File: src/rtl/multi_clock_pkg.sv
// Shared types and constants for the multi-phase clock generator.
package multi_clock_pkg;

    localparam int DEFAULT_SLOT_W = 3;

    typedef logic [DEFAULT_SLOT_W-1:0] slot_t;

    typedef enum logic [0:0] {
        HALT = 1'b0,
        RUN  = 1'b1
    } state_e;

    // Settings that reproduce the old fixed 4-slot instruction/memory clock.
    localparam int LEGACY_LAST_SLOT = 3;
    localparam int INSTR_RISE       = 0;
    localparam int INSTR_FALL       = 3;
    localparam int MEM_RISE         = 1;
    localparam int MEM_FALL         = 2;

endpackage

File: src/rtl/multi_phase_clock_if.sv
// Control, configuration and status bundle of the multi-phase clock generator.
interface multi_phase_clock_if #(
    parameter int SLOT_W = 3,
    parameter int NUM_CH = 2,
    parameter int CNT_W  = 32
);
    logic                           run;
    logic                           step;
    logic [SLOT_W-1:0]              last_slot;
    logic [NUM_CH-1:0][SLOT_W-1:0]  ch_rise;
    logic [NUM_CH-1:0][SLOT_W-1:0]  ch_fall;
    logic [NUM_CH-1:0]              ch_out;
    logic [SLOT_W-1:0]              slot;
    logic                           cycle_start;
    logic                           cycle_end;
    logic                           halted;
    logic [CNT_W-1:0]               cycle_count;

    modport master (
        output run, step, last_slot, ch_rise, ch_fall,
        input  ch_out, slot, cycle_start, cycle_end, halted, cycle_count
    );

    modport slave (
        input  run, step, last_slot, ch_rise, ch_fall,
        output ch_out, slot, cycle_start, cycle_end, halted, cycle_count
    );
endinterface

File: src/rtl/phase_window.sv
// Slot window decode for one phase channel: high from rise slot up to (not
// including) fall slot, wrapping through slot 0 when rise is past fall.
module phase_window #(
    parameter int SLOT_W = 3
) (
    input  logic [SLOT_W-1:0] s_i,
    input  logic [SLOT_W-1:0] r_i,
    input  logic [SLOT_W-1:0] f_i,
    output logic              hi_o
);
    // Equal rise/fall disables the channel.
    always_comb begin
        hi_o = 1'b0;
        if (r_i < f_i)
            hi_o = (s_i >= r_i) && (s_i < f_i);
        else if (r_i > f_i)
            hi_o = (s_i >= r_i) || (s_i < f_i);
    end
endmodule

File: src/rtl/multi_phase_clock.sv
// Multi-phase clock generator: splits clk into macro-cycles of programmable
// slot count and drives NUM_CH registered phase outputs.
//
// state | meaning
// HALT  | idle, outputs low, waiting for run or a step rising edge
// RUN   | stepping through slots 0..L of the current macro-cycle
module multi_phase_clock
    import multi_clock_pkg::*;
#(
    parameter int SLOT_W = DEFAULT_SLOT_W,
    parameter int NUM_CH = 2,
    parameter int CNT_W  = 32
) (
    input logic                clk,
    input logic                reset_n,
    multi_phase_clock_if.slave bus
);
    localparam logic [0:0] ST_HALT = HALT;
    localparam logic [0:0] ST_RUN  = RUN;

    logic [0:0]                     state_q, state_d;
    logic                           step_q;
    logic [SLOT_W-1:0]              last_q, last_d, slot_q, slot_d;
    logic [NUM_CH-1:0][SLOT_W-1:0]  rise_q, rise_d, fall_q, fall_d;
    logic [NUM_CH-1:0]              ch_q, ch_d, win_hi;
    logic                           cs_q, cs_d, ce_q, ce_d, halted_q, halted_d;
    logic [CNT_W-1:0]               cnt_q, cnt_d;

    logic                           step_rise, at_last, start;
    logic [SLOT_W-1:0]              last_eff, win_s;
    logic [NUM_CH-1:0][SLOT_W-1:0]  win_r, win_f;

    assign step_rise = bus.step & ~step_q;
    assign at_last   = (slot_q == last_q);
    // In RUN only run matters; step is ignored until the generator halts.
    assign start     = (state_q == ST_HALT) ? (bus.run | step_rise) : (at_last & bus.run);
    // A single-slot macro-cycle is not supported, so 0 is promoted to 1.
    assign last_eff  = (bus.last_slot == '0) ? SLOT_W'(1) : bus.last_slot;

    // On a cycle start the window for slot 0 uses the configuration being latched.
    assign win_s = start ? '0 : slot_q + 1'b1;
    assign win_r = start ? bus.ch_rise : rise_q;
    assign win_f = start ? bus.ch_fall : fall_q;

    for (genvar g = 0; g < NUM_CH; g++) begin : g_win
        phase_window #(.SLOT_W(SLOT_W)) u_win (
            .s_i  (win_s),
            .r_i  (win_r[g]),
            .f_i  (win_f[g]),
            .hi_o (win_hi[g])
        );
    end

    // Next-state: cycle start, slot advance, or return to halt.
    always_comb begin
        state_d  = state_q;
        last_d   = last_q;
        rise_d   = rise_q;
        fall_d   = fall_q;
        slot_d   = slot_q;
        ch_d     = ch_q;
        cs_d     = cs_q;
        ce_d     = ce_q;
        halted_d = halted_q;
        cnt_d    = cnt_q;
        if (state_q == ST_RUN && at_last)
            cnt_d = cnt_q + 1'b1;
        if (start) begin
            state_d  = ST_RUN;
            last_d   = last_eff;
            rise_d   = bus.ch_rise;
            fall_d   = bus.ch_fall;
            slot_d   = '0;
            ch_d     = win_hi;
            cs_d     = 1'b1;
            ce_d     = 1'b0;
            halted_d = 1'b0;
        end else if (state_q == ST_RUN) begin
            if (!at_last) begin
                slot_d = win_s;
                ch_d   = win_hi;
                cs_d   = 1'b0;
                ce_d   = (win_s == last_q);
            end else begin
                state_d  = ST_HALT;
                slot_d   = '0;
                ch_d     = '0;
                cs_d     = 1'b0;
                ce_d     = 1'b0;
                halted_d = 1'b1;
            end
        end
    end

    // State and output registers; reset is asynchronous and active-high.
    always_ff @(posedge clk or posedge reset_n) begin
        if (reset_n) begin
            state_q  <= ST_HALT;
            step_q   <= 1'b0;
            last_q   <= SLOT_W'(1);
            rise_q   <= '0;
            fall_q   <= '0;
            slot_q   <= '0;
            ch_q     <= '0;
            cs_q     <= 1'b0;
            ce_q     <= 1'b0;
            halted_q <= 1'b1;
            cnt_q    <= '0;
        end else begin
            state_q  <= state_d;
            step_q   <= bus.step;
            last_q   <= last_d;
            rise_q   <= rise_d;
            fall_q   <= fall_d;
            slot_q   <= slot_d;
            ch_q     <= ch_d;
            cs_q     <= cs_d;
            ce_q     <= ce_d;
            halted_q <= halted_d;
            cnt_q    <= cnt_d;
        end
    end

    assign bus.ch_out      = ch_q;
    assign bus.slot        = slot_q;
    assign bus.cycle_start = cs_q;
    assign bus.cycle_end   = ce_q;
    assign bus.halted      = halted_q;
    assign bus.cycle_count = cnt_q;

endmodule

File: src/flat_wrapper.sv
// flat-port wrapper written by rule: the top's interface ports become plain ports
module multi_phase_clock_flat import multi_clock_pkg::*;
#(
    parameter int SLOT_W = DEFAULT_SLOT_W,
    parameter int NUM_CH = 2,
    parameter int CNT_W  = 32
)
  (clk, reset_n, bus_run, bus_step, bus_last_slot, bus_ch_rise, bus_ch_fall, bus_ch_out, bus_slot, bus_cycle_start, bus_cycle_end, bus_halted, bus_cycle_count);
  multi_phase_clock_if #(.SLOT_W(SLOT_W), .NUM_CH(NUM_CH), .CNT_W(CNT_W)) bus_i ();
  input logic clk;
  input logic reset_n;
  input wire logic [$bits(bus_i.run)-1:0] bus_run;
  input wire logic [$bits(bus_i.step)-1:0] bus_step;
  input wire logic [$bits(bus_i.last_slot)-1:0] bus_last_slot;
  input wire logic [$bits(bus_i.ch_rise)-1:0] bus_ch_rise;
  input wire logic [$bits(bus_i.ch_fall)-1:0] bus_ch_fall;
  output wire logic [$bits(bus_i.ch_out)-1:0] bus_ch_out;
  output wire logic [$bits(bus_i.slot)-1:0] bus_slot;
  output wire logic [$bits(bus_i.cycle_start)-1:0] bus_cycle_start;
  output wire logic [$bits(bus_i.cycle_end)-1:0] bus_cycle_end;
  output wire logic [$bits(bus_i.halted)-1:0] bus_halted;
  output wire logic [$bits(bus_i.cycle_count)-1:0] bus_cycle_count;
  assign bus_i.run = bus_run;
  assign bus_i.step = bus_step;
  assign bus_i.last_slot = bus_last_slot;
  assign bus_i.ch_rise = bus_ch_rise;
  assign bus_i.ch_fall = bus_ch_fall;
  assign bus_ch_out = bus_i.ch_out;
  assign bus_slot = bus_i.slot;
  assign bus_cycle_start = bus_i.cycle_start;
  assign bus_cycle_end = bus_i.cycle_end;
  assign bus_halted = bus_i.halted;
  assign bus_cycle_count = bus_i.cycle_count;
  multi_phase_clock #(.SLOT_W(SLOT_W), .NUM_CH(NUM_CH), .CNT_W(CNT_W)) u_core (.clk(clk), .reset_n(reset_n), .bus(bus_i));
endmodule
File: config.mk
export PLATFORM = ihp-sg13g2
export DESIGN_NAME = multi_phase_clock_flat
export DESIGN_NICKNAME = d
export VERILOG_FILES = /design/src/rtl/multi_clock_pkg.sv /design/src/rtl/multi_phase_clock_if.sv /design/src/rtl/phase_window.sv /design/src/rtl/multi_phase_clock.sv /design/src/flat_wrapper.sv
export SDC_FILE = /design/constraint.sdc
export NUM_CORES = 1
export LEC_CHECK = 0
export BUFFER_PORTS_ARGS = -buffer_cell sg13g2_buf_2
export CAP_MARGIN = 25
export CORE_MARGIN = 20
export CORE_UTILIZATION = 45
export CTS_BUF_LIST = sg13g2_buf_8
export DETAILED_ROUTE_END_ITERATION = 8
export PLACE_DENSITY = 0.71
export SYNTH_ARGS = -nofsm -noshare
export SYNTH_HDL_FRONTEND = slang
export SYNTH_SLANG_ARGS = --single-unit
File: constraint.sdc
create_clock -name clk -period 2.9 [get_ports clk]
set_input_delay 0.145 -clock clk [delete_from_list [all_inputs] [get_ports clk]]
set_output_delay 0.145 -clock clk [all_outputs]
set_load 0.05 [all_outputs]
## After elaboration in Yosys (flattened, before gate mapping)

Index checks and enable logic that the tools add are counted.

| operators by class | value |
|---|---|
| $add $sub $neg | 2 |
| multiply operators | 0 |
| divide/modulo/power cells | 0 |
| order comparisons | 8 |
| equality and inequality tests | 2 |
| shifts and indexed selects | 0 |
| mux-type cells | 26 |
| bitwise operators | 4 |
| reductions and logical operators | 9 |

Operators with widths:

| kind | number |
|---|---|
| $add 32x1->32 const B | 1 |
| $mux 1 | 16 |
| $mux 3 | 5 |
| $lt 3x3->1 | 4 |
| $mux 6 | 2 |
| $eq 3x3->1 | 2 |
| $ge 3x3->1 | 2 |
| $gt 3x3->1 | 2 |
| $mux 2 | 3 |
| $reduce_bool 2->1 | 2 |
| $add 3x1->3 const B | 1 |
| $logic_and 1x1->1 | 3 |
| $logic_not 3->1 | 1 |
| $and 1x1->1 | 2 |
| $logic_or 1x1->1 | 2 |
| $reduce_and 2->1 | 1 |
| $not 1->1 | 1 |
| $or 1x1->1 | 1 |

| word-level totals | value |
|---|---|
| bits in registers | 57 |
| bits in latches | 0 |
| memory bits (writable) | 0 |
| ROM bits | 0 |
| bits of input ports | 19 |
| output and inout bits | 40 |
| word-level logic and storage cells | 64 |
| memories kept | 0 |

## Logic depth before layout (Yosys ltp)

Gate-level depths: netlist of run 1.

| depth | value |
|---|---|
| depth in word-level cells | 12 |
| gate-level depth with buffers | 10 |
| gate-level depth less buffers | 7 |

## Hierarchy

From an unflattened synthesis of run 1, not the netlist that was laid out.

| second synthesis, totals | value |
|---|---|
| cell total of the unflattened synthesis | 272 |
| area, all modules | 5229.0 um^2 |

Modules (own cells, without submodules):

| module | instances | cells each | area each (um^2) |
|---|---|---|---|
| multi_phase_clock | 1 | 208 | 4536.0 |
| phase_window | 2 | 32 | 346.5 |

## Worst setup path before layout of run 1

No wires, ideal clock.

| timing | value |
|---|---|
| kind | register to register |
| start | register u_core.slot_q[1], in the netlist u_core.bus.slot[1] |
| end | register u_core.cnt_q[21], in the netlist u_core.bus.cycle_count[21] |
| setup time | 130 ps |
| data arrival time | 1554 ps |
| slack | 1216 ps |
| stages on the path, launching flop included | 8 |
| buffers on the path | 0 |
| cells stage by stage | dfrbpq_1 xnor2_1 nand4_1 nor4_2 nand3_1 nor2_2 nand4_1 xnor2_1 |

| between the ends | value |
|---|---|
| longest elaborated chain between the ends | 2 |

RTL lines:

| what | RTL line | text |
|---|---|---|
| start: declaration | multi_phase_clock.sv:23 | `logic [SLOT_W-1:0] last_q, last_d, slot_q, slot_d;` |
| start signal: assignment | multi_phase_clock.sv:115 | `slot_q <= slot_d;` |
| $eq 3x3->1 | multi_phase_clock.sv:34 | `assign at_last = (slot_q == last_q);` |
| $logic_and 1x1->1 | multi_phase_clock.sv:66 | `if (state_q == ST_RUN && at_last)` |
| end signal: assignment | multi_phase_clock.sv:120 | `cnt_q <= cnt_d;` |
| end: declaration | multi_phase_clock.sv:27 | `logic [CNT_W-1:0] cnt_q, cnt_d;` |

Every way passes these cells.
A chain may end at the register's enable or synchronous reset.

## Final worst setup path of run 1

| timing | value |
|---|---|
| start | register u_core.slot_q[0], in the netlist u_core.bus.slot[0] |
| end | register u_core.fall_q[4] (netlist bit) |

| between the ends | value |
|---|---|
| longest elaborated chain between the ends | 4 |

RTL lines:

| what | RTL line | text |
|---|---|---|
| $eq 3x3->1 | multi_phase_clock.sv:34 |  |
| $and 1x1->1 | multi_phase_clock.sv:36 | `assign start = (state_q == ST_HALT) ? (bus.run \| step_rise) : (at_last & bus.run);` |
| $mux 1 | multi_phase_clock.sv:36 |  |
| $mux 6 | -- |  |
| end signal: assignment | multi_phase_clock.sv:114 | `fall_q <= fall_d;` |
| end: declaration | multi_phase_clock.sv:24 | `logic [NUM_CH-1:0][SLOT_W-1:0] rise_q, rise_d, fall_q, fall_d;` |

Every way passes these cells.

==> results of run 1 <==
-- flip-flops by register name (all words and copies together) (netlist names) --
| register | flops |
|---|---|
| u_core.bus.slot | 3 |
| u_core.rise_q | 6 |
| u_core.state_q | 1 |
| u_core.bus.cycle_end | 1 |
| u_core.bus.halted | 1 |
| u_core.fall_q | 6 |
| u_core.bus.cycle_count | 32 |
| u_core.last_q | 3 |
| u_core.bus.ch_out | 2 |
| u_core.step_q | 1 |
| u_core.bus.cycle_start | 1 |
-- metal layers --
| metal | GRT usage, % | part of all wire (%) | wire, um | vias to the layer above |
|---|---|---|---|---|
| Metal3 | 10.0 | 45 | 4320 | 31 |
| Metal4 | 0.191 | 2.0 | 190 | 0 |
| Metal5 | 0 | 0 | 0 | - |
| Metal1 | - | - | - | 1275 |
| Metal2 | 15.4 | 53 | 5120 | 1049 |
-- power by group --
| part | switching (mW) | internal, mW |
|---|---|---|
| Combinational | 0.514 | 0.389 |
| Clock | 0.231 | 0.432 |
| Sequential | 0.121 | 1.34 |
| Total | 0.865 | 2.16 |
-- stage by stage --
step | hold WS, ns | area, um2 | std cells | setup WS [ns] | power [mW]
3_5_place_dp | 0.249 | 5910 | 372 | 1.07 | 2.37
3_3_place_gp | 0.248 | 5910 | 372 | 1.16 | 2.34
5_1_grt | 0.0112 | 6350 | 396 | 0.896 | 3.18
6_report | 0.0217 | 6350 | 396 | 1.03 | 3.02
4_1_cts | 0.0137 | 6350 | 396 | 1.05 | 3.04
2_1_floorplan | 0.177 | 5330 | 304 | 1.22 | 2.15
-- kinds of logic (layout without fill, tap and decap cells) --
family	count (synthesis)	count (layout)
buf+inv	33	125
simple gates	113	113
compound gates	53	53
flops	57	57
mux	12	12
xor+xnor	36	36
-- cell type report --
type	count	area [um2]
Fill cell	645	5130
Clock buffer	17	401
Sequential cell	57	2790
Multi-Input combinational cell	214	2330
Clock inverter	7	38.1
Timing Repair Buffer	76	657
Inverter	25	136
-- critical path: cells and delay by family, from the launching register on --
family	cells	cell delay (ns)
AO/OA/AOI/OAI	1	0.39
AND/OR/NAND/NOR	1	0.20
multiplexers	1	0.19
flip-flops	1	0.25
buffers and inverters	3	0.57
XOR/XNOR	1	0.16
-- worst paths after layout --
kind	start	end	slack, ns	depth (start not counted)
worst max-delay path	u_core.bus.slot[0]	u_core.fall_q[4]	1.03	7
worst min-delay path	bus_step	u_core.step_q	0.02	1
worst max register to register	u_core.bus.slot[0]	u_core.fall_q[4]	1.03	7
worst min register to register	u_core.bus.cycle_count[29]	u_core.bus.cycle_count[29]	0.28	1
max in group asynchronous	reset_n	u_core.bus.cycle_count[23]	1.91	5
min in group asynchronous	reset_n	u_core.bus.cycle_count[13]	0.25	2
-- cells in the final DEF (no fill, tap or decap), drive strengths merged --
cell,instances
nor2b,10
buf,93
nand3,9
o21ai,22
nand2b,11
xor2,11
and2,7
dfrbpq,57
nand4,8
a21oi,10
a21o,5
nand2,22
and3,2
or3,2
xnor2,25
mux2,12
or2,6
nor3,12
a22oi,7
inv,32
a221oi,9
nor2,17
nor4,3
and4,3
nand3b,1
==> flow_summary.rst, run 1 <==
.. list-table::
   :header-rows: 1

   * - Metric
     - Value
   * - Status
     - complete, but fails checks
   * - Violations in the final reports
     - fanout limit
   * - Largest area contributor in the synthesized netlist
     - dfrbpq_1
   * - Final worst path period need
     - 1.87 ns
   * - Clock tree from TritonCTS
     - done
   * - Count of nets after finishing
     - 410
   * - Vias after detailed routing
     - 2355
   * - Data arrival at the endpoint of the critical path
     - 1.98 ns
   * - Most frequently used cell type in the post-synthesis netlist
     - dfrbpq_1
   * - Via count of the first global-routing pass
     - 2414
   * - DRT antenna net count
     - 0
   * - Unrepaired setup endpoints after global routing
     - false
   * - Clock transition at the registers of the reported paths
     - 0.03 ns
   * - Number of buffers inserted by port buffering
     - 58
   * - Leak
     - 354 nW
   * - Number of design rule violations left after detail routing
     - 0
   * - Area grow syn2layout
     - 19.1%
   * - Post-DP HPWL
     - 7550 um
   * - Power density relative to cell area
     - 476 nW/um2
   * - Hold Violations, Final
     - 0
   * - Number of buffers inserted to repair setup after CTS
     - 0
   * - Stage delay of the slowest cell on the critical path
     - 0.39 ns
   * - Synthesis warning total
     - 1
   * - Max Root-Sink Buffers
     - 2
   * - List of most frequent post-synthesis cells
     - dfrbpq_1, inv_1, xnor2_1, nand2_1, o21ai_1
   * - CTS resizes
     - 0
   * - Post-Route Skew
     - 0.00539 ns
   * - Number of buffers inserted by hold repair at cts
     - 0
   * - Boundary Pins
     - 59
   * - Top cells by area, synth
     - dfrbpq_1, xnor2_1, mux2_1
   * - Max_slew headroom
     - 82.9%
   * - Worst setup EP type
     - flop
   * - Share of the synthesized area in the top cell type
     - 52.3%
   * - Cell at the root of the clock tree
     - buf_8
   * - Least-Margin Pin Slew
     - 0.430 ns
   * - Register area share after synthesis
     - 52.3%
   * - Synthesized Nets
     - 323
   * - Final period util
     - 64.6%
   * - Mux cell area share after synthesis
     - 4.08%
   * - Required time at the worst-slack endpoint
     - 3.00 ns
   * - Predominant post-synthesis flop cell
     - dfrbpq_1
   * - Starting DRT DRC Count
     - 89
   * - Tightest Hold Check Type
     - in -> reg
   * - Gpl congestion
     - 0.515
   * - Number of clock buffers inserted by TritonCTS
     - 17
   * - Critical path start-end classification
     - reg -> reg
   * - Ratio of cells with drive above 1 in the final layout
     - 19.7%
   * - Final setup violation count
     - 0
   * - Area fraction in compound gates after synthesis
     - 10.5%
   * - Cells after synthesis
     - 304
   * - Element type at the critical path start
     - flop
   * - Sum of routed wire length over all layers
     - 9630 um
   * - Dominant combinational cell family by area after synthesis
     - simple AND/OR/NAND/NOR gates
   * - Worst path slowest cell
     - o21ai_1
   * - Routed length per placed instance
     - 24.3 um
   * - Post-synthesis sequential element count
     - 57
   * - Largest fanout on the critical path
     - 8
   * - Cell repeated most along the worst path
     - buf_1
   * - Starting utilization of the core area
     - 46.5%
   * - Congestion Overflow GR
     - 0
   * - Global-route wire length before repair
     - 15000 um
   * - X dimension of the die
     - 149 um
   * - Critical path cell sequence
     - xor2_1, nand3_1, o21ai_1, buf_1, buf_1, buf_1, mux2_1
   * - Simple-Gate Fraction of Synth Area
     - 19.3%
   * - Utilization of the core after routing
     - 55.3%
   * - Xor/xnor share of the synthesized area
     - 9.80%
   * - Number of detailed-route iterations in the first pass
     - 4
   * - CTS sink count
     - 57
   * - Max Slew Vio Count
     - 0
   * - Accumulated negative setup slack
     - 0 ns
   * - Number of max-fanout violations in the final report
     - 1
   * - Htree depth
     - 4
   * - Via/cell ratio
     - 5.95
   * - Clock insertion delay at the later pin of the skew report
     - 0.22 ns
   * - Tap Cells
     - 0
   * - Antenna Diode Count
     - 0
   * - Mean instance size in the synthesized netlist
     - 17.5 um2
   * - Placement Rows
     - 28
   * - Maximum capacitance violations
     - 0
   * - Syn Std Cell Area
     - 5330 um2
   * - Y dimension of the die
     - 149 um
   * - Post-synthesis cell type count
     - 29
   * - Fmax
     - 534 MHz
   * - Number of antenna violations at the first check in global routing
     - 0
   * - Area of the die
     - 22200 um2
   * - Maximum number of pins on one net before global-route repair
     - 17
   * - Peak supply drop
     - 4.55 mV
   * - Total GRT Usage
     - 6.22%
   * - Floorplan Core Area
     - 11500 um2
Note: power is estimated with default switching activity, not from simulation.
==> inputs of run 2 (changes only) <==
clock period = 1.8 ns   (was 2.9 ns; I/O delays follow)
==> flow_summary.rst, run 2 (same netlist as run 1, synthesis figures left out) <==
.. list-table::
   :header-rows: 1

   * - Metric
     - Value
   * - Status
     - complete, but fails checks
   * - Violations in the final reports
     - fanout limit
   * - Maximum number of pins on one net before global-route repair
     - 17 (unchanged)
   * - Gpl congestion
     - 0.513 (-0.37%)
   * - Congestion Overflow GR
     - 0 (unchanged)
   * - Logic gate share of total power
     - 30.1% (+0.3 points)
   * - Leading cell type in the layout, fill and taps excluded
     - buf_2
   * - Via count of the first global-routing pass
     - 2432 (+0.75%)
   * - Cell at the root of the clock tree
     - buf_8
   * - Utilization of the core after routing
     - 55.7% (+0.35 points)
   * - Metal4 capacity usage during global routing
     - 0% (-0.19 points)
   * - Least-Margin Pin Slew
     - 0.416 ns (-0.0139 ns)
   * - X dimension of the die
     - 149 um (unchanged)
   * - Switching power
     - 1.42 mW (+65%)
   * - Hold Violations, Final
     - 0 (unchanged)
   * - Fraction of power spent switching nets
     - 29.0% (+0.38 points)
   * - Starting DRT DRC Count
     - 129 (+45%)
   * - CTS sink count
     - 57 (unchanged)
   * - Max_slew headroom
     - 83.4% (+0.55 points)
   * - Area of the die
     - 22200 um2 (unchanged)
   * - Metal3 wire len
     - 4130 um (-4.4%)
   * - Starting utilization of the core area
     - 46.5% (unchanged)
   * - Boundary Pins
     - 59 (unchanged)
   * - Largest fanout on the critical path
     - 8 (unchanged)
   * - DRT antenna net count
     - 0 (unchanged)
   * - Sum of routed wire length over all layers
     - 9970 um (+3.5%)
   * - Tightest Hold Check Type
     - in -> reg
   * - Element type at the critical path start
     - flop
   * - Y dimension of the die
     - 149 um (unchanged)
   * - Antenna Diode Count
     - 0 (unchanged)
   * - Metal2 capacity usage during global routing
     - 17.1% (+1.7 points)
   * - Leak
     - 353 nW (-0.44%)
   * - Sequential Power Share
     - 48.0% (-0.2 points)
   * - Tap Cells
     - 0 (unchanged)
   * - Accumulated negative setup slack
     - 0 ns (unchanged)
   * - Number of buffers inserted to repair setup after CTS
     - 0 (unchanged)
   * - Post-Route Skew
     - 0.00381 ns (-0.00158 ns)
   * - Peak supply drop
     - 10.9 mV (+140%)
   * - Number of design rule violations left after detail routing
     - 0 (unchanged)
   * - Power Internal
     - 3.49 mW (+62%)
   * - Total placed instance area
     - 5930 um2 (+0.37%)
   * - Final period util
     - 90.4% (+26 points)
   * - Metal3 Track Usage GR
     - 9.67% (-0.34 points)
   * - Largest register FFs
     - 32 (unchanged)
   * - Routed length on Metal2
     - 5630 um (+10%)
   * - Final non-filler cell area
     - 6390 um2 (+0.63%)
   * - Global-route wire length before repair
     - 15700 um (+4.5%)
   * - Number of antenna violations at the first check in global routing
     - 0 (unchanged)
   * - Maximum capacitance violations
     - 0 (unchanged)
   * - Total Power Consumption
     - 4.91 mW (+62%)
   * - Ratio of cells with drive above 1 in the final layout
     - 19.8% (+0.053 points)
   * - Number of clock buffers inserted by TritonCTS
     - 17 (unchanged)
   * - Wire length on Metal4
     - 209 um (+10%)
   * - Commonest cells after routing, fill and taps aside
     - buf_2, dfrbpq_1, inv_1
   * - Number of buffers inserted by port buffering
     - 58 (unchanged)
   * - Worst setup EP type
     - flop
   * - Count of nets after finishing
     - 414 (+0.98%)
   * - Area grow syn2layout
     - 19.8%
   * - Fmax
     - 615 MHz (+15%)
   * - Fill cell total of the finished layout
     - 645 (unchanged)
   * - Critical path start-end classification
     - reg -> reg
   * - Number of max-fanout violations in the final report
     - 1 (unchanged)
   * - Vias after detailed routing
     - 2425 (+3.0%)
   * - Final setup violation count
     - 0 (unchanged)
   * - Required time at the worst-slack endpoint
     - 1.89 ns (-1.11 ns)
   * - Post-DP HPWL
     - 7850 um (+3.9%)
   * - Floorplan Core Area
     - 11500 um2 (unchanged)
   * - Max Slew Vio Count
     - 0 (unchanged)
   * - Clock network fraction of design power
     - 21.9% (about the same)
   * - Number of detailed-route iterations in the first pass
     - 4 (unchanged)
   * - Placement Rows
     - 28 (unchanged)
   * - Power density relative to cell area
     - 768 nW/um2 (+61%)
   * - Htree depth
     - 4 (unchanged)
   * - Clock tree from TritonCTS
     - done
   * - Total GRT Usage
     - 6.45% (+0.23 points)
   * - Max Root-Sink Buffers
     - 2 (unchanged)
   * - Unrepaired setup endpoints after global routing
     - false
   * - Via/cell ratio
     - 6.06 (+1.9%)
   * - Data arrival at the endpoint of the critical path
     - 1.72 ns (-0.26 ns)
   * - Clock insertion delay at the later pin of the skew report
     - 0.22 ns (about the same)
   * - Final worst path period need
     - 1.63 ns (-0.247 ns)
   * - Layer with the highest usage after global routing
     - Metal2
   * - Clock transition at the registers of the reported paths
     - 0.03 ns (about the same)
   * - Routed length per placed instance
     - 24.9 um (+2.5%)
run 2: cell types whose count changed in the layout (fill, tap and decap cells not counted), sizes merged:
| cell | change |
|---|---|
| buf | +3 |
| dlygate4sd3 | +1 |
run 2: area by class of cell:
class / instances / area (um2) / share of cell area [%]
clock buffer: 17 / 401 / 6.27
clock inverter: 7 / 38.1 / 0.596
inverter: 25 / 136 / 2.13
multi-input combinational: 214 / 2330 / 36.4
sequential: 57 / 2790 / 43.7
timing repair buffer: 80 / 697 / 10.9
run 2: final timing paths:
path / to / slack [ns] / cells after the start / start
hold reg to reg: u_core.bus.cycle_count[31] / 0.28 / 1 / u_core.bus.cycle_count[31]
max in group asynchronous: u_core.rise_q[0] / 1.11 / 4 / reset_n
hold / removal: u_core.rise_q[1] / 0.05 / 3 / bus_ch_rise[1]
min in group asynchronous: u_core.bus.cycle_count[13] / 0.15 / 2 / reset_n
setup reg to reg: u_core.bus.ch_out[1] / 0.17 / 8 / u_core.bus.slot[0]
setup / recovery: u_core.bus.ch_out[1] / 0.17 / 8 / u_core.bus.slot[0]
run 2: routing by layer:
layer | vias to the layer above | share of wire, %
Metal5 | - | 0
Metal4 | 0 | 2.1
Metal3 | 60 | 41
Metal2 | 1078 | 56
Metal1 | 1287 | -
run 2: what timing repair did:
action | in CTS | in global routing
gates resized for setup | 0 | 1
setup endpoints to repair | 0 | 9
hold endpoints to repair | 1 | 0
hold buffers | 1 | 0
run 2: power by group through the flow:
stage	sequential [mW]	combinational (mW)	clock, mW
global route	2.39	1.61	1.15
global placement	2.36	1.43	0
floorplan	2.50	0.959	0
finish	2.36	1.48	1.07
CTS	2.36	1.48	1.09
detailed placement	2.37	1.47	0
run 2: critical path: stages, from the launching register on:
cell      delay (ns)
dfrbpq_1        0.26
xor2_1          0.17
nand3_1         0.19
o21ai_1         0.20
buf_2           0.18
mux2_1          0.19
nor3_1          0.13
a21oi_1         0.07
o21ai_1         0.10
run 2: through the flow:
step                instances  setup WS, ns  hold WS [ns]
finish                    400         0.173        0.0495
global route              400       0.00474        0.0510
CTS                       400         0.119        0.0431
detailed placement        375         0.131         0.192
global placement          375         0.250         0.193
floorplan                 304         0.116         0.122
==> inputs of run 3 (changes only) <==
CORE_ASPECT_RATIO = 0.9   (was not set)
CTS_BUF_LIST = sg13g2_buf_16   (was sg13g2_buf_8)
clock period = 2.1 ns   (was 1.8 ns; I/O delays follow)
==> flow_summary.rst, run 3 (same netlist as run 1, synthesis figures left out) <==
.. list-table::
   :header-rows: 1

   * - Metric
     - Value
   * - Status
     - complete, but fails checks
   * - Violations in the final reports
     - fanout limit
   * - Clock tree from TritonCTS
     - done
   * - Y dimension of the die
     - 143 um (-3.8%)
   * - Final period util
     - 87.3% (-3.0 points)
   * - Maximum capacitance violations
     - 0 (unchanged)
   * - Antenna Diode Count
     - 0 (unchanged)
   * - Endpoint of the most critical setup path
     - u_core.bus.ch_out[0]
   * - Max_slew headroom
     - 80.8% (-2.6 points)
   * - Starting DRT DRC Count
     - 109 (-16%)
   * - Utilization of the core after routing
     - 60.2% (+4.5 points)
   * - Worst setup path startpoint
     - u_core.bus.slot[1]
   * - Final setup violation count
     - 0 (unchanged)
   * - Accumulated negative setup slack
     - 0 ns (unchanged)
   * - Final worst path period need
     - 1.83 ns (+0.208 ns)
   * - Fmax
     - 545 MHz (-11%)
   * - Count of nets after finishing
     - 413 (-0.24%)
   * - Largest register FFs
     - 32 (unchanged)
   * - Peak supply drop
     - 6.26 mV (-43%)
   * - Critical path cell sequence
     - xnor2_1, nand3_1, o21ai_1, mux2_1, a221oi_1, o21ai_1, nand2_1
   * - Max Root-Sink Buffers
     - 2 (unchanged)
   * - Number of design rule violations left after detail routing
     - 0 (unchanged)
   * - Commonest cells after routing, fill and taps aside
     - buf_2, dfrbpq_1, inv_1
   * - Max Slew Vio Count
     - 0 (unchanged)
   * - Power density relative to cell area
     - 720 nW/um2 (-6.2%)
   * - Least-Margin Pin Slew
     - 0.482 ns (+0.0661 ns)
   * - Boundary Pins
     - 59 (unchanged)
   * - Stage delay of the slowest cell on the critical path
     - 0.45 ns (+0.19 ns)
   * - DRT antenna net count
     - 0 (unchanged)
   * - Cell family contributing the most delay on the critical path
     - compound AO/OA/AOI/OAI gates
   * - Cell at the root of the clock tree
     - buf_16
   * - Largest fanout on the critical path
     - 8 (unchanged)
   * - Number of detailed-route iterations in the first pass
     - 4 (unchanged)
   * - Tightest Hold Check Type
     - in -> reg
   * - X dimension of the die
     - 155 um (+4.0%)
   * - Post-DP HPWL
     - 7520 um (-4.2%)
   * - Total GRT Usage
     - 6.20% (-0.26 points)
   * - Via/cell ratio
     - 6.01 (-0.82%)
   * - Clock transition at the registers of the reported paths
     - 0.02 ns (about the same)
   * - CTS sink count
     - 57 (unchanged)
   * - Number of cells on the critical path
     - 7 (-1)
   * - Total placed instance area
     - 5930 um2 (about the same)
   * - Post-Route Skew
     - 0.00685 ns (+0.00304 ns)
   * - R2R setup slack
     - 0.27 ns (+0.09 ns)
   * - Element type at the critical path start
     - flop
   * - Worst path slowest cell
     - o21ai_1
   * - Placement Rows
     - 26 (-7.1%)
   * - Final non-filler cell area
     - 6760 um2 (+5.7%)
   * - Starting utilization of the core area
     - 47.5% (+1.1 points)
   * - Critical path start-end classification
     - reg -> reg
   * - Number of buffers inserted by port buffering
     - 58 (unchanged)
   * - Ratio of cells with drive above 1 in the final layout
     - 19.8% (+0.049 points)
   * - Required time at the worst-slack endpoint
     - 2.19 ns (+0.30 ns)
   * - Unrepaired setup endpoints after global routing
     - false
   * - Clock insertion delay at the later pin of the skew report
     - 0.21 ns (about the same)
   * - CTS resizes
     - 0 (unchanged)
   * - Register-to-Register Path Depth
     - 7 (-1)
   * - Sum of routed wire length over all layers
     - 9760 um (-2.1%)
   * - Global-route wire length before repair
     - 14900 um (-4.9%)
   * - Number of buffers and inverters on the critical path
     - 0 (-1)
   * - Number of clock buffers inserted by TritonCTS
     - 17 (unchanged)
   * - Via count of the first global-routing pass
     - 2418 (-0.58%)
   * - Critical register-to-register path startpoint
     - u_core.bus.slot[1]
   * - Floorplan Core Area
     - 11200 um2 (-2.2%)
   * - Cell repeated most along the worst path
     - o21ai_1
   * - Data arrival at the endpoint of the critical path
     - 1.92 ns (+0.20 ns)
   * - Worst setup EP type
     - flop
   * - Area grow syn2layout
     - 26.6%
   * - Number of antenna violations at the first check in global routing
     - 0 (unchanged)
   * - End of the worst register-to-register path
     - u_core.bus.ch_out[0]
   * - Hold Violations, Final
     - 0 (unchanged)
   * - Vias after detailed routing
     - 2399 (-1.1%)
   * - Congestion Overflow GR
     - 0 (unchanged)
   * - Tap Cells
     - 0 (unchanged)
   * - Maximum number of pins on one net before global-route repair
     - 17 (unchanged)
   * - Leak
     - 327 nW (-7.5%)
   * - Area of the die
     - 22200 um2 (about the same)
   * - Routed length per placed instance
     - 24.5 um (-1.9%)
   * - Htree depth
     - 4 (unchanged)
   * - Leading cell type in the layout, fill and taps excluded
     - buf_2
   * - Gpl congestion
     - 0.504 (-1.8%)
   * - Number of max-fanout violations in the final report
     - 1 (unchanged)
run 3: changes by cell type in the layout (fill, tap and decap cells not counted), sizes merged:
cell and change:
buf -1
run 3: power by group:
group / internal (mW) / switching [mW] / total, mW
clock network: 1.17 / 0.412 / 1.59
logic: 0.542 / 0.717 / 1.26
registers: 1.85 / 0.171 / 2.02
run 3: area by class of cell:
class	instances	area [um2]
Clock buffer	17	771
Clock inverter	7	38.1
Fill cell	589	4470
Inverter	25	136
Multi-Input combinational cell	214	2330
Sequential cell	57	2790
Timing Repair Buffer	79	689
run 3: metrics by stage:
step,hold slack [ns],instances,worst slack (ns),power (mW)
after floorplan,0.137,304,0.416,2.96
after global placement,0.210,374,0.378,3.25
after detailed placement,0.209,374,0.306,3.28
after CTS,0.0612,399,0.297,4.89
after global routing,0.0723,399,0.149,5.07
final,0.0722,399,0.266,4.87
run 3: repair_timing:
item	in CTS	in global routing
hold buffers	1	0
setup endpoints to repair	0	0
setup buffers	0	0
endpoints found under the hold margin	1	0
run 3: worst min-delay path, delay by kind of cell:
family,cells,cell delay [ns]
AO/OA/AOI/OAI,1,0.04
buffers and inverters,1,0.07
AND/OR/NAND/NOR,1,0.04
run 3: worst min-delay path by stage:
stage	slack, ns	depth (start not counted)	end	start
finish	0.07	3	u_core.rise_q[1]	bus_ch_rise[1]
global route	0.07	3	u_core.rise_q[1]	bus_ch_rise[1]
CTS	0.06	3	u_core.fall_q[5]	bus_ch_fall[5]
detailed placement	0.21	1	u_core.step_q	bus_step
global placement	0.21	1	u_core.step_q	bus_step
floorplan	0.14	0	u_core.step_q	bus_step
run 3: per-layer routing:
layer	vias up	GRT usage, %	routed length [um]
Metal1	1274	-	-
Metal2	1092	16.1	5360
Metal3	33	9.58	4280
Metal4	0	0	119
Metal5	-	0	0
